**src/rtl/reg_sad_status_pkg.sv**
```systemverilog
// ---------------------------------------------------------------------------
// reg_sad_status_pkg
//   Shared definitions for the SAD status read block: register addresses on
//   the USB register bus and the bit layout of the status byte, kept in one
//   place so host-side tooling can mirror a single source.
// ---------------------------------------------------------------------------
package reg_sad_status_pkg;

  localparam logic [7:0] ADDR_SAD_STATUS     = 8'h3A;
  localparam logic [7:0] ADDR_SAD_TRIG_COUNT = 8'h3B;

  // Status byte layout, MSB first.
  typedef struct packed {
    logic [2:0] rsvd;
    logic       ovf;
    logic       xerr;
    logic       trig;
    logic       active;
    logic       armed;
  } sad_status_t;

endpackage

```
**src/rtl/reg_sad_status_if.sv**
```systemverilog
// ---------------------------------------------------------------------------
// reg_sad_status_if
//   USB register bus as seen by one reader block.
//   reg_address  : register address
//   reg_bytecnt  : byte index within a multi-byte register
//   reg_datai    : write data
//   reg_read     : read strobe, high for the whole read of one byte
//   reg_write    : write strobe
//   reg_datao    : registered read data, 0 when not selected
// ---------------------------------------------------------------------------
interface reg_sad_status_if #(
  parameter int pBYTECNT_SIZE = 7
);
  logic [7:0]               reg_address;
  logic [pBYTECNT_SIZE-1:0] reg_bytecnt;
  logic [7:0]               reg_datai;
  logic                     reg_read;
  logic                     reg_write;
  logic [7:0]               reg_datao;

  modport master (
    output reg_address, reg_bytecnt, reg_datai, reg_read, reg_write,
    input  reg_datao
  );

  modport slave (
    input  reg_address, reg_bytecnt, reg_datai, reg_read, reg_write,
    output reg_datao
  );
endinterface

```
**src/rtl/reg_sad_status_sad_sat_counter.sv**
```systemverilog
// ---------------------------------------------------------------------------
// sad_sat_counter
//   Saturating event counter. Stops at all-ones; a further increment while
//   saturated sets the overflow flag. Clear wins over a same-cycle increment
//   and resets both count and overflow.
//   clk_usb  : clock
//   reset_n  : async active-low reset
//   i_inc    : count one event
//   i_clr    : clear count and overflow
//   o_count  : current count
//   o_ovf    : overflow flag
// ---------------------------------------------------------------------------
module sad_sat_counter #(
  parameter int pWIDTH = 32
) (
  input  logic              clk_usb,
  input  logic              reset_n,
  input  logic              i_inc,
  input  logic              i_clr,
  output logic [pWIDTH-1:0] o_count,
  output logic              o_ovf
);

  logic [pWIDTH-1:0] r_count;
  logic              r_ovf;

  always_ff @(posedge clk_usb or negedge reset_n) begin
    if (!reset_n) begin
      r_count <= '0;
      r_ovf   <= 1'b0;
    end else if (i_clr) begin
      r_count <= '0;
      r_ovf   <= 1'b0;
    end else if (i_inc) begin
      if (&r_count) r_ovf   <= 1'b1;
      else          r_count <= r_count + 1'b1;
    end
  end

  assign o_count = r_count;
  assign o_ovf   = r_ovf;

endmodule

```
**src/rtl/reg_sad_status.sv**
```systemverilog
// ---------------------------------------------------------------------------
// reg_sad_status
//   Read-side register block for the SAD trigger. Returns live and sticky SAD
//   status and a coherent multi-byte trigger count to the USB register bus.
//   reg_datao is 0 whenever not reading, so the top level can OR readers.
//   clk_usb        : USB register clock
//   reset_n        : async active-low reset
//   bus            : register bus (slave side)
//   sad_armed      : live armed level
//   sad_active     : live enable level
//   sad_trigger    : SAD match level, edge-detected here
//   xadc_error     : XADC alarm level
//   triggered_flag : sticky triggered flag
// ---------------------------------------------------------------------------
module reg_sad_status
  import reg_sad_status_pkg::*;
#(
  parameter int pBYTECNT_SIZE = 7,
  parameter int pCOUNT_WIDTH  = 32
) (
  input  logic             clk_usb,
  input  logic             reset_n,
  reg_sad_status_if.slave  bus,
  input  logic             sad_armed,
  input  logic             sad_active,
  input  logic             sad_trigger,
  input  logic             xadc_error,
  output logic             triggered_flag
);

  localparam int NBYTES = pCOUNT_WIDTH / 8;

  logic                     r_trig_d;
  logic                     r_read_d;
  logic [7:0]               r_rd_addr;
  logic [pBYTECNT_SIZE-1:0] r_rd_bcnt;
  logic                     r_trig_sticky;
  logic                     r_xerr_sticky;
  logic [pCOUNT_WIDTH-1:0]  r_snap;
  logic [7:0]               r_datao;

  logic                     w_trig_rise;
  logic                     w_read_rise;
  logic                     w_read_fall;
  logic                     w_stat_clr;
  logic                     w_cnt_clr;
  logic [pCOUNT_WIDTH-1:0]  w_count;
  logic                     w_ovf;
  logic [pCOUNT_WIDTH-1:0]  w_cnt_src;
  sad_status_t              w_stat;
  logic [7:0]               w_mux;
  logic                     w_unused_datai;

  assign w_trig_rise = sad_trigger & ~r_trig_d;
  assign w_read_rise = bus.reg_read & ~r_read_d;
  assign w_read_fall = r_read_d & ~bus.reg_read;

  // Clear-on-read acts when the read ends, using the address held during it.
  assign w_stat_clr = w_read_fall && (r_rd_addr == ADDR_SAD_STATUS) && (r_rd_bcnt == '0);
  assign w_cnt_clr  = bus.reg_write && (bus.reg_address == ADDR_SAD_TRIG_COUNT) && bus.reg_datai[0];

  assign w_unused_datai = ^bus.reg_datai[7:1];

  sad_sat_counter #(.pWIDTH(pCOUNT_WIDTH)) u_counter (
    .clk_usb (clk_usb),
    .reset_n (reset_n),
    .i_inc   (w_trig_rise),
    .i_clr   (w_cnt_clr),
    .o_count (w_count),
    .o_ovf   (w_ovf)
  );

  always_ff @(posedge clk_usb or negedge reset_n) begin
    if (!reset_n) begin
      r_trig_d      <= 1'b0;
      r_read_d      <= 1'b0;
      r_rd_addr     <= '0;
      r_rd_bcnt     <= '0;
      r_trig_sticky <= 1'b0;
      r_xerr_sticky <= 1'b0;
      r_snap        <= '0;
      r_datao       <= '0;
    end else begin
      r_trig_d <= sad_trigger;
      r_read_d <= bus.reg_read;
      if (bus.reg_read) begin
        r_rd_addr <= bus.reg_address;
        r_rd_bcnt <= bus.reg_bytecnt;
      end
      // A set event in the clearing cycle keeps the bit.
      r_trig_sticky <= w_trig_rise | (r_trig_sticky & ~w_stat_clr);
      r_xerr_sticky <= xadc_error  | (r_xerr_sticky & ~w_stat_clr);
      // Snapshot takes the pre-increment count so all bytes agree.
      if (w_read_rise && (bus.reg_bytecnt == '0)) r_snap <= w_count;
      r_datao <= bus.reg_read ? w_mux : 8'h00;
    end
  end

  assign w_stat = '{rsvd: 3'b000, ovf: w_ovf, xerr: r_xerr_sticky, trig: r_trig_sticky,
                    active: sad_active, armed: sad_armed};

  // On the cycle the snapshot is taken, byte 0 comes from the same live count.
  assign w_cnt_src = (w_read_rise && (bus.reg_bytecnt == '0)) ? w_count : r_snap;

  always_comb begin
    w_mux = 8'h00;
    if (bus.reg_address == ADDR_SAD_STATUS) begin
      if (bus.reg_bytecnt == '0) w_mux = w_stat;
    end else if (bus.reg_address == ADDR_SAD_TRIG_COUNT) begin
      for (int i = 0; i < NBYTES; i++) begin
        if (32'(bus.reg_bytecnt) == i) w_mux = w_cnt_src[8*i +: 8];
      end
    end
  end

  assign bus.reg_datao   = r_datao;
  assign triggered_flag  = r_trig_sticky;

endmodule

```
**src/flat_wrapper.sv**
```systemverilog
// flat-port wrapper written by rule: the top's interface ports become plain ports
module reg_sad_status_flat import reg_sad_status_pkg::*;
#(
  parameter int pBYTECNT_SIZE = 7,
  parameter int pCOUNT_WIDTH  = 32
)
  (clk_usb, reset_n, sad_armed, sad_active, sad_trigger, xadc_error, triggered_flag, bus_reg_address, bus_reg_bytecnt, bus_reg_datai, bus_reg_read, bus_reg_write, bus_reg_datao);
  reg_sad_status_if #(.pBYTECNT_SIZE(pBYTECNT_SIZE)) bus_i ();
  input  logic clk_usb;
  input  logic reset_n;
  input  logic sad_armed;
  input  logic sad_active;
  input  logic sad_trigger;
  input  logic xadc_error;
  output logic triggered_flag;
  input wire logic [$bits(bus_i.reg_address)-1:0] bus_reg_address;
  input wire logic [$bits(bus_i.reg_bytecnt)-1:0] bus_reg_bytecnt;
  input wire logic [$bits(bus_i.reg_datai)-1:0] bus_reg_datai;
  input wire logic [$bits(bus_i.reg_read)-1:0] bus_reg_read;
  input wire logic [$bits(bus_i.reg_write)-1:0] bus_reg_write;
  output wire logic [$bits(bus_i.reg_datao)-1:0] bus_reg_datao;
  assign bus_i.reg_address = bus_reg_address;
  assign bus_i.reg_bytecnt = bus_reg_bytecnt;
  assign bus_i.reg_datai = bus_reg_datai;
  assign bus_i.reg_read = bus_reg_read;
  assign bus_i.reg_write = bus_reg_write;
  assign bus_reg_datao = bus_i.reg_datao;
  reg_sad_status #(.pBYTECNT_SIZE(pBYTECNT_SIZE), .pCOUNT_WIDTH(pCOUNT_WIDTH)) u_core (.clk_usb(clk_usb), .reset_n(reset_n), .bus(bus_i), .sad_armed(sad_armed), .sad_active(sad_active), .sad_trigger(sad_trigger), .xadc_error(xadc_error), .triggered_flag(triggered_flag));
endmodule
```
**config.mk**
```make
export PLATFORM = ihp-sg13g2
export DESIGN_NAME = reg_sad_status_flat
export DESIGN_NICKNAME = d
export VERILOG_FILES = /design/src/rtl/reg_sad_status_pkg.sv /design/src/rtl/reg_sad_status_if.sv /design/src/rtl/reg_sad_status_sad_sat_counter.sv /design/src/rtl/reg_sad_status.sv /design/src/flat_wrapper.sv
export SDC_FILE = /design/constraint.sdc
export NUM_CORES = 1
export LEC_CHECK = 0
export BUFFER_PORTS_ARGS = -buffer_cell sg13g2_buf_2
export CAP_MARGIN = 20
export CELL_PAD_IN_SITES_DETAIL_PLACEMENT = 1
export CELL_PAD_IN_SITES_GLOBAL_PLACEMENT = 1
export CORE_ASPECT_RATIO = 0.5
export CORE_MARGIN = 20
export CORE_UTILIZATION = 50
export DETAILED_ROUTE_END_ITERATION = 12
export HOLD_SLACK_MARGIN = 0.02
export PLACE_DENSITY_LB_ADDON = 0.1
export SYNTH_ARGS = -nofsm -noshare
export SYNTH_HDL_FRONTEND = slang
export SYNTH_SLANG_ARGS = --single-unit
```
**constraint.sdc**
```tcl
create_clock -name clk_usb -period 3.2 [get_ports clk_usb]
set_clock_uncertainty 0.2 [all_clocks]
set_input_delay 0.48 -clock clk_usb [delete_from_list [all_inputs] [get_ports clk_usb]]
set_output_delay 0.48 -clock clk_usb [all_outputs]
set_load 0.03 [all_outputs]
```
==> results of run 1 <==
registers in the layout, indices dropped and copies added, names as in the netlist:
name                      count
u_core.r_xerr_sticky          1
u_core.r_rd_bcnt              7
u_core.bus.reg_datao          8
u_core.u_counter.o_count     32
u_core.triggered_flag         1
u_core.r_read_d               1
u_core.u_counter.o_ovf        1
u_core.r_rd_addr              8
u_core.r_snap                32
u_core.r_trig_d               1
placed cells by master, fill, tap and decap left out, types with 3 or more instances in the layout:
master / n
nor3_1: 5
buf_1: 39
a221oi_1: 9
nor4_1: 6
and2_1: 8
o21ai_1: 35
inv_1: 19
a22oi_1: 7
nor2_1: 23
mux2_1: 48
nand2b_1: 7
buf_16: 16
or2_1: 9
nor2b_1: 12
buf_2: 33
dfrbpq_1: 92
and4_1: 9
nand2_1: 21
nand3_1: 13
or3_1: 23
xnor2_1: 3
nand4_1: 16
a21oi_1: 27
logic make-up after synthesis:
kind of cell    count (synthesis)  synth area share, %
simple gates                  159                 18.7
buf+inv                        56                 7.01
mux                            50                 11.0
flops                          92                 53.2
xor+xnor                        4                0.686
compound gates                 80                 9.38
cell type report:
| cell class | instances | area (sq um) |
|---|---|---|
| clock inverter | 4 | 21.8 |
| sequential | 92 | 4510 |
| clock buffer | 17 | 749 |
| fill | 957 | 6670 |
| multi-input combinational | 293 | 3370 |
| inverter | 15 | 81.6 |
| timing repair buffer | 72 | 582 |
worst max-delay path: stages (launching register included):
cell and delay (ns):
dfrbpq_1 0.28, nand4_1 0.15, nor4_1 0.39, nand4_1 0.49, nor3_1 0.20, mux2_1 0.21
worst paths after layout:
| check | slack, ns | cells past startpoint | startpoint | to |
|---|---|---|---|---|
| max | 1.17 | 5 | u_core.u_counter.o_count[12] | u_core.u_counter.o_count[26] |
| min | 0.09 | 2 | u_core.r_snap[30] | u_core.r_snap[30] |
| max reg2reg | 1.17 | 5 | u_core.u_counter.o_count[12] | u_core.u_counter.o_count[26] |
| min reg2reg | 0.09 | 2 | u_core.r_snap[30] | u_core.r_snap[30] |
| max in group asynchronous | 1.93 | 4 | reset_n | u_core.r_rd_bcnt[5] |
| min in group asynchronous | 0.21 | 1 | reset_n | u_core.r_snap[17] |
through the flow:
step                      total power [uW]  hold WS (ns)  util [%]  setup WS [ns]
after detailed placement              1770        0.0833      53.4          0.998
final                                 2860        0.0876      58.3           1.17
after floorplan                       1750        0.0623         -           1.47
after global placement                1760        0.0777      53.4           1.02
after global routing                  2930        0.0652      58.3           1.02
after CTS                             2870        0.0791      58.3           1.18
power by group:
part / internal, uW / total (uW) / switching (uW)
Sequential: 1610 / 1660 / 43.1
Clock: 751 / 1100 / 344
Combinational: 46.7 / 106 / 59.1
routing by layer:
layer   vias to the layer above  track usage, %  part of all wire [%]
Metal2                     1670            17.3                    51
Metal3                       57            12.9                    47
Metal1                     1748               -                     -
Metal4                        0               0                   1.8
Metal5                        -               0                     0
==> impl_metrics.tcl, run 1 <==
set metrics [dict create \
    die_x_um 224 \
    end_kind "register" \
    synth_area_per_cell_sq_um 19.2 \
    die-area_sq_um 29600 \
    cp-start-kind "register" \
    rsz0062_at_grt "false" \
    drv_cap 0 \
    clock.fmax_ghz 0.494 \
    grtUsageTotal_pct 7.42 \
    post-route-period-util_pct 63.3 \
    io_pins 40 \
    hold_class "reg2reg" \
    grt_pass1_wl_um 25500 \
    cts_resized 0 \
    drt-initial-drc-count 179 \
    wl_metal4_um 289 \
    postLayoutCellArea_sq_um 9310 \
    vias_per_cell 7.05 \
    rows 23 \
    cts_buffers 17 \
    detail_route.wl_per_cell_um 32.9 \
    start_util_pct 53.0 \
    yosys_warnings 1 \
    dp_cells 472 \
    wirelength_metal2_um 8260 \
    synth_largest_area_cell "dfrbpq_1" \
    first_pass_iters 4 \
    nets 522 \
    num_antenna_cells 0 \
    ys.flop_type "dfrbpq_1" \
    irDropWorstVdd_uv 2350 \
    drive_above_1_share_pct 11.4 \
    antenna_left 0 \
    arrival_ns 2.00 \
    drv_fanout 1 \
    cts_tree "done" \
    syn_to_final_growth_pct 9.94 \
    synth_cells 441 \
    clk_path_buf_depth 2 \
    final_cells 493 \
    synth_cell_types 34 \
    grt_overflow 0 \
    grt_pass1_vias 3814 \
    dieHeight_um 132 \
    critPathKind "reg2reg" \
    postCtsSetupRepairBufs 0 \
    antenna_found_initial 0 \
    synth_seq_area_share_pct 53.2 \
    p_per_area_nw_per_um2 307 \
    routed-via-count 3475 \
    cts-root-buf "buf_8" \
    drv_slew 0 \
    setup-violations-final 0 \
    io_buffers 32 \
    worstPathMaxFanout 8 \
    tns_ns 0 \
    status "finished with violations" \
    violations "fanout limit" \
    p_leak_uw 0.432 \
    hold_buffers 0 \
    synthTopCellsByCount "dfrbpq_1 (92), mux2_1 (48), o21ai_1 (35)" \
    tap_cells 0 \
    drc 0 \
    metal3_length_um 7640 \
    clock-sinks 92 \
    critPathRequiredTime_ns 3.18 \
    globalplace.congestion 0.535 \
    synthTopCellsByArea "dfrbpq_1 (53%), mux2_1 (10%), o21ai_1 (3.7%), or3_1 (3.4%), a21oi_1 (2.9%)" \
    synth.most_common_cell "dfrbpq_1" \
    wl_um 16200 \
    hold_violations 0 \
    syn-num-nets 472 \
    grt_max_degree 17 \
    synth_top_area_share_pct 53.2 \
    maxSlewHeadroom_pct 82.3 \
    dp_hpwl_um 12300 \
    ys_ff_latch 92 \
    clk_pin_slew_ns 0.03 \
    clk_latency_ns 0.30 \
    design.core.area_sq_um 16000 \
    min_period_ns 2.03 \
    htree_levels 4 \
    netlist_area_sq_um 8470 \
    placed_area_sq_um 8540 \
    worst_pin_slew_ns 0.443 \
]
Power figures use the tool's default switching activity.
==> run 2: changes to the inputs <==
- CORE_UTILIZATION: 50 -> 44
- clock period: 3.2 -> 1.77 ns (I/O delays scaled with it)
==> impl_metrics.tcl, run 2 (same netlist as run 1, synthesis figures left out) <==
set metrics [dict create \
    crit_path_start "bus_reg_address[2]" \
    rrSetupSlack_ns 0.14 \
    drt-initial-drc-count 211 \
    power_uw 5230 \
    clk_pin_slew_ns 0.03 \
    wl_um 17500 \
    clock-sinks 92 \
    final_cells 549 \
    r2r-start "u_core.u_counter.o_count[31]" \
    drv_cap 0 \
    final_common_cell "dfrbpq_1" \
    syn_to_final_growth_pct 17.7 \
    p_leak_uw 0.554 \
    hold_class "in2reg" \
    critPathKind "in2reg" \
    grt_pass1_wl_um 27400 \
    setup-violations-final 0 \
    antenna_left 0 \
    crit_cells 9 \
    arrival_ns 1.64 \
    dieHeight_um 138 \
    p_per_area_nw_per_um2 524 \
    clock.fmax_ghz 0.599 \
    htree_levels 4 \
    status "finished with violations" \
    nets 578 \
    highest_layer "Metal5" \
    grt_max_degree 17 \
    routed-via-count 3649 \
    end_kind "register" \
    final_cell_mix "dfrbpq_1 (86), buf_1 (66), mux2_1 (48)" \
    clk_path_buf_depth 2 \
    multiInputGateArea_sq_um 3390 \
    start_util_pct 45.8 \
    io_pins 40 \
    cp.buffers_inverters 5 \
    cts_buffers 17 \
    regArea_sq_um 4520 \
    irDropWorstVdd_uv 6280 \
    die-area_sq_um 32600 \
    antenna_found_initial 0 \
    vias_per_cell 6.65 \
    violations "fanout limit" \
    num_antenna_cells 0 \
    clk_latency_ns 0.30 \
    detail_route.wl_per_cell_um 31.9 \
    crit_chain "dlygate4sd3_1 > buf_2 > nand2b_1 > nor4_2 > and4_1 > buf_8 > buf_2 > buf_2 > a21oi_1" \
    critPathRequiredTime_ns 1.74 \
    dp_hpwl_um 13400 \
    hold_violations 0 \
    io_buffers 32 \
    hold_depth 4 \
    fillers 1152 \
    crit_family "buffers and inverters" \
    cts_tree "done" \
    metal3_length_um 8190 \
    grtUsageTotal_pct 7.21 \
    drv_slew 0 \
    worst_pin_slew_ns 0.294 \
    wirelength_metal2_um 9080 \
    slowest_delay_ns 0.36 \
    wl_metal4_um 215 \
    postLayoutCellArea_sq_um 9970 \
    die_x_um 236 \
    dp_cells 506 \
    maxSlewHeadroom_pct 88.3 \
    tap_cells 0 \
    drc 0 \
    cpMostUsedCell "buf_2" \
    grt_pass1_vias 3947 \
    r2r_cells 7 \
    grt_overflow 0 \
    min_period_ns 1.67 \
    post-route-period-util_pct 94.3 \
    placed_area_sq_um 8850 \
    critPathCapture "u_core.u_counter.o_count[5]" \
    globalplace.congestion 0.464 \
    design.core.area_sq_um 18500 \
    slowest_stage "dlygate4sd3_1" \
    rows 25 \
    worstPathMaxFanout 8 \
    drv_fanout 1 \
    first_pass_iters 4 \
    r2r_end "u_core.u_counter.o_count[1]" \
    cts-root-buf "buf_8" \
    drive_above_1_share_pct 14.0 \
    cp-start-kind "input pin" \
]
-- run 2: what timing repair did --
item	in CTS	in global routing
endpoints found under the setup margin	0	23
gates resized for setup	0	9
setup buffers	0	5
hold buffers	17	0
endpoints found under the hold margin	17	0
-- run 2: how the worst min path moves through the flow --
| stage | startpoint | end | slack [ns] |
|---|---|---|---|
| 3_3_place_gp | u_core.r_snap[30] | u_core.r_snap[30] | 0.07 |
| 5_1_grt | sad_active | u_core.bus.reg_datao[1] | 0.08 |
| 2_1_floorplan | u_core.r_snap[18] | u_core.r_snap[18] | 0.06 |
| 3_5_place_dp | u_core.r_snap[18] | u_core.r_snap[18] | 0.08 |
| 4_1_cts | sad_active | u_core.bus.reg_datao[1] | 0.06 |
| 6_report | sad_active | u_core.bus.reg_datao[1] | 0.08 |
-- run 2: per-layer routing --
layer   vias up  GRT usage [%]
Metal5        -              0
Metal4        2              0
Metal3       29           12.3
Metal2     1749           17.1
Metal1     1869              -
-- run 2: tightest hold or removal path, cell delays in order --
cell and delay (ns):
buf_2 0.06, and2_1 0.07, a221oi_1 0.10, nor2_1 0.05
-- run 2: final cells by class --
cell class	instances	area share, %
Timing Repair Buffer	128	12.2
Sequential cell	92	45.3
Clock inverter	4	0.218
Clock buffer	17	7.52
Inverter	15	0.819
Multi-Input combinational cell	293	34.0
-- run 2: report_power, final --
part	switching, uW	internal, uW
registers	36.5	2920
logic	159	122
clock network	632	1360
total	828	4400
-- run 2: stage by stage --
| stage | utilization (%) | setup WS, ns | setup TNS, ns | hold WS [ns] |
|---|---|---|---|---|
| 3_3_place_gp | 47.8 | 0.114 | 0 | 0.0745 |
| 6_report | 53.9 | 0.101 | 0 | 0.0841 |
| 4_1_cts | 53.5 | 0.0477 | 0 | 0.0627 |
| 2_1_floorplan | - | 0.220 | 0 | 0.0623 |
| 3_5_place_dp | 47.8 | 0.0573 | 0 | 0.0773 |
| 5_1_grt | 53.9 | -0.00355 | -0.00355 | 0.0807 |
==> run 3: changes to the inputs <==
- CORE_UTILIZATION: 44 -> 50
- clock period: 1.77 -> 2 ns (I/O delays scaled with it)
==> impl_metrics.tcl, run 3 (same netlist as run 1, synthesis figures left out) <==
set metrics [dict create \
    hold_violations 0 \
    clock.fmax_ghz 0.527 \
    design.core.area_sq_um 16000 \
    min_period_ns 1.90 \
    first_pass_iters 4 \
    tap_cells 0 \
    clk_pin_slew_ns 0.03 \
    critPathKind "in2reg" \
    postCtsSetupRepairBufs 0 \
    grt_overflow 0 \
    cts_tree "done" \
    hold_class "in2reg" \
    start_util_pct 53.0 \
    status "finished with violations" \
    drv_fanout 1 \
    drc 0 \
    fillers 947 \
    syn_to_final_growth_pct 14.8 \
    dp_hpwl_um 12400 \
    io_buffers 32 \
    clock-sinks 92 \
    grtUsageTotal_pct 7.76 \
    grt_max_degree 17 \
    combPwrFrac_pct 4.2 \
    post-route-period-util_pct 94.9 \
    clk_latency_ns 0.30 \
    worstPathMaxFanout 8 \
    vias_per_cell 6.90 \
    worst_pin_slew_ns 0.396 \
    antenna_left 0 \
    drv_cap 0 \
    die-area_sq_um 29600 \
    drv_slew 0 \
    grt_pass1_wl_um 26400 \
    end_kind "register" \
    drt-initial-drc-count 177 \
    routed-via-count 3583 \
    rows 23 \
    clock_power_share_pct 38.3 \
    rsz0062_at_grt "false" \
    violations "fanout limit" \
    arrival_ns 1.88 \
    antenna_found_initial 0 \
    num_antenna_cells 0 \
    dp_cells 482 \
    drive_above_1_share_pct 12.5 \
    p_per_area_nw_per_um2 474 \
    final_common_cell "dfrbpq_1" \
    irDropWorstVdd_uv 3360 \
    metal3_length_um 7600 \
    htree_levels 4 \
    cp-start-kind "input pin" \
    p_leak_uw 0.412 \
    seq_power_share_pct 57.5 \
    wl_metal4_um 429 \
    maxSlewHeadroom_pct 84.2 \
    r2r-start "u_core.u_counter.o_count[0]" \
    critPathRequiredTime_ns 1.98 \
    p_int_uw 3880 \
    clk_path_buf_depth 2 \
    p_switching_uw 730 \
    final_cell_mix "dfrbpq_1 (92), mux2_1 (48), buf_1 (42)" \
    final_cells 519 \
    crit_path_start "bus_reg_read" \
    cts-root-buf "buf_8" \
    hp-start "bus_reg_bytecnt[0]" \
    swShare_pct 15.8 \
    globalplace.congestion 0.538 \
    detail_route.wl_per_cell_um 32.2 \
    regArea_sq_um 4510 \
    grt_pass1_vias 3869 \
    wl_um 16700 \
    multiInputGateArea_sq_um 3380 \
    cts_buffers 17 \
    io_pins 40 \
    dieHeight_um 132 \
    die_x_um 224 \
    tns_ns 0 \
    wirelength_metal2_um 8650 \
    nets 548 \
    setup-violations-final 0 \
]
## run 3: changes by cell type in the layout (fill, tap and decap cells not counted)
cell,delta
buf_8,-1
dfrbpq_2,-6
dfrbpq_1,+6
nor2b_2,-1
dlygate4sd3_1,-1
buf_1,-24
nor2b_1,+1
buf_2,-8
buf_4,+4
## run 3: metal layers
| metal | vias up | share of wire, % | track usage [%] |
|---|---|---|---|
| Metal5 | - | 0.36 | 0 |
| Metal4 | 6 | 2.6 | 0.226 |
| Metal2 | 1694 | 52 | 18.7 |
| Metal3 | 75 | 45 | 12.8 |
| Metal1 | 1808 | - | - |
## run 3: critical path: stages
cell           delay [ns]
dlygate4sd3_1        0.36
buf_2                0.14
nor2b_1              0.20
and4_1               0.21
buf_1                0.22
mux2_1               0.21
a221oi_1             0.17
nor2_1               0.07
## run 3: through the flow
step           utilization (%)  setup slack (ns)  hold slack [ns]  total power (uW)  cell area, sq um
3_3_place_gp              54.3             0.139           0.0763              2820              8680
3_5_place_dp              54.3             0.115           0.0795              2840              8680
4_1_cts                   60.8            0.0279           0.0515              4630              9710
2_1_floorplan                -             0.445           0.0623              2800              8470
6_report                  60.9             0.101           0.0578              4610              9730
5_1_grt                   60.9           0.00749           0.0498              4730              9730
## run 3: layout make-up
class,count,area share [%]
clock inverters,4,0.224
clock buffers,17,7.70
flip-flops and latches,92,46.3
inverters,15,0.839
repair buffers,98,10.1
multi-input cells,293,34.8
## run 3: worst paths after layout
path	end	slack [ns]	cells past startpoint
worst max register to register	u_core.u_counter.o_count[3]	0.16	6
worst max-delay path	u_core.bus.reg_datao[1]	0.10	8
min in group asynchronous	u_core.r_snap[4]	0.20	2
max in group asynchronous	u_core.r_snap[11]	1.01	3
worst min register to register	u_core.r_snap[18]	0.09	2
worst min-delay path	u_core.r_rd_bcnt[0]	0.06	2
## run 3: power groups by stage
stage,Clock [uW],Sequential (uW),Combinational (uW)
2_1_floorplan,0,2630,166
3_3_place_gp,0,2660,159
3_5_place_dp,0,2670,170
4_1_cts,1790,2650,194
5_1_grt,1860,2660,213
6_report,1760,2650,194
## run 3: timing repair
action,in CTS,in global routing
endpoints found under the hold margin,16,0
setup endpoints to repair,0,15
hold buffers,16,0
gates resized for setup,0,2
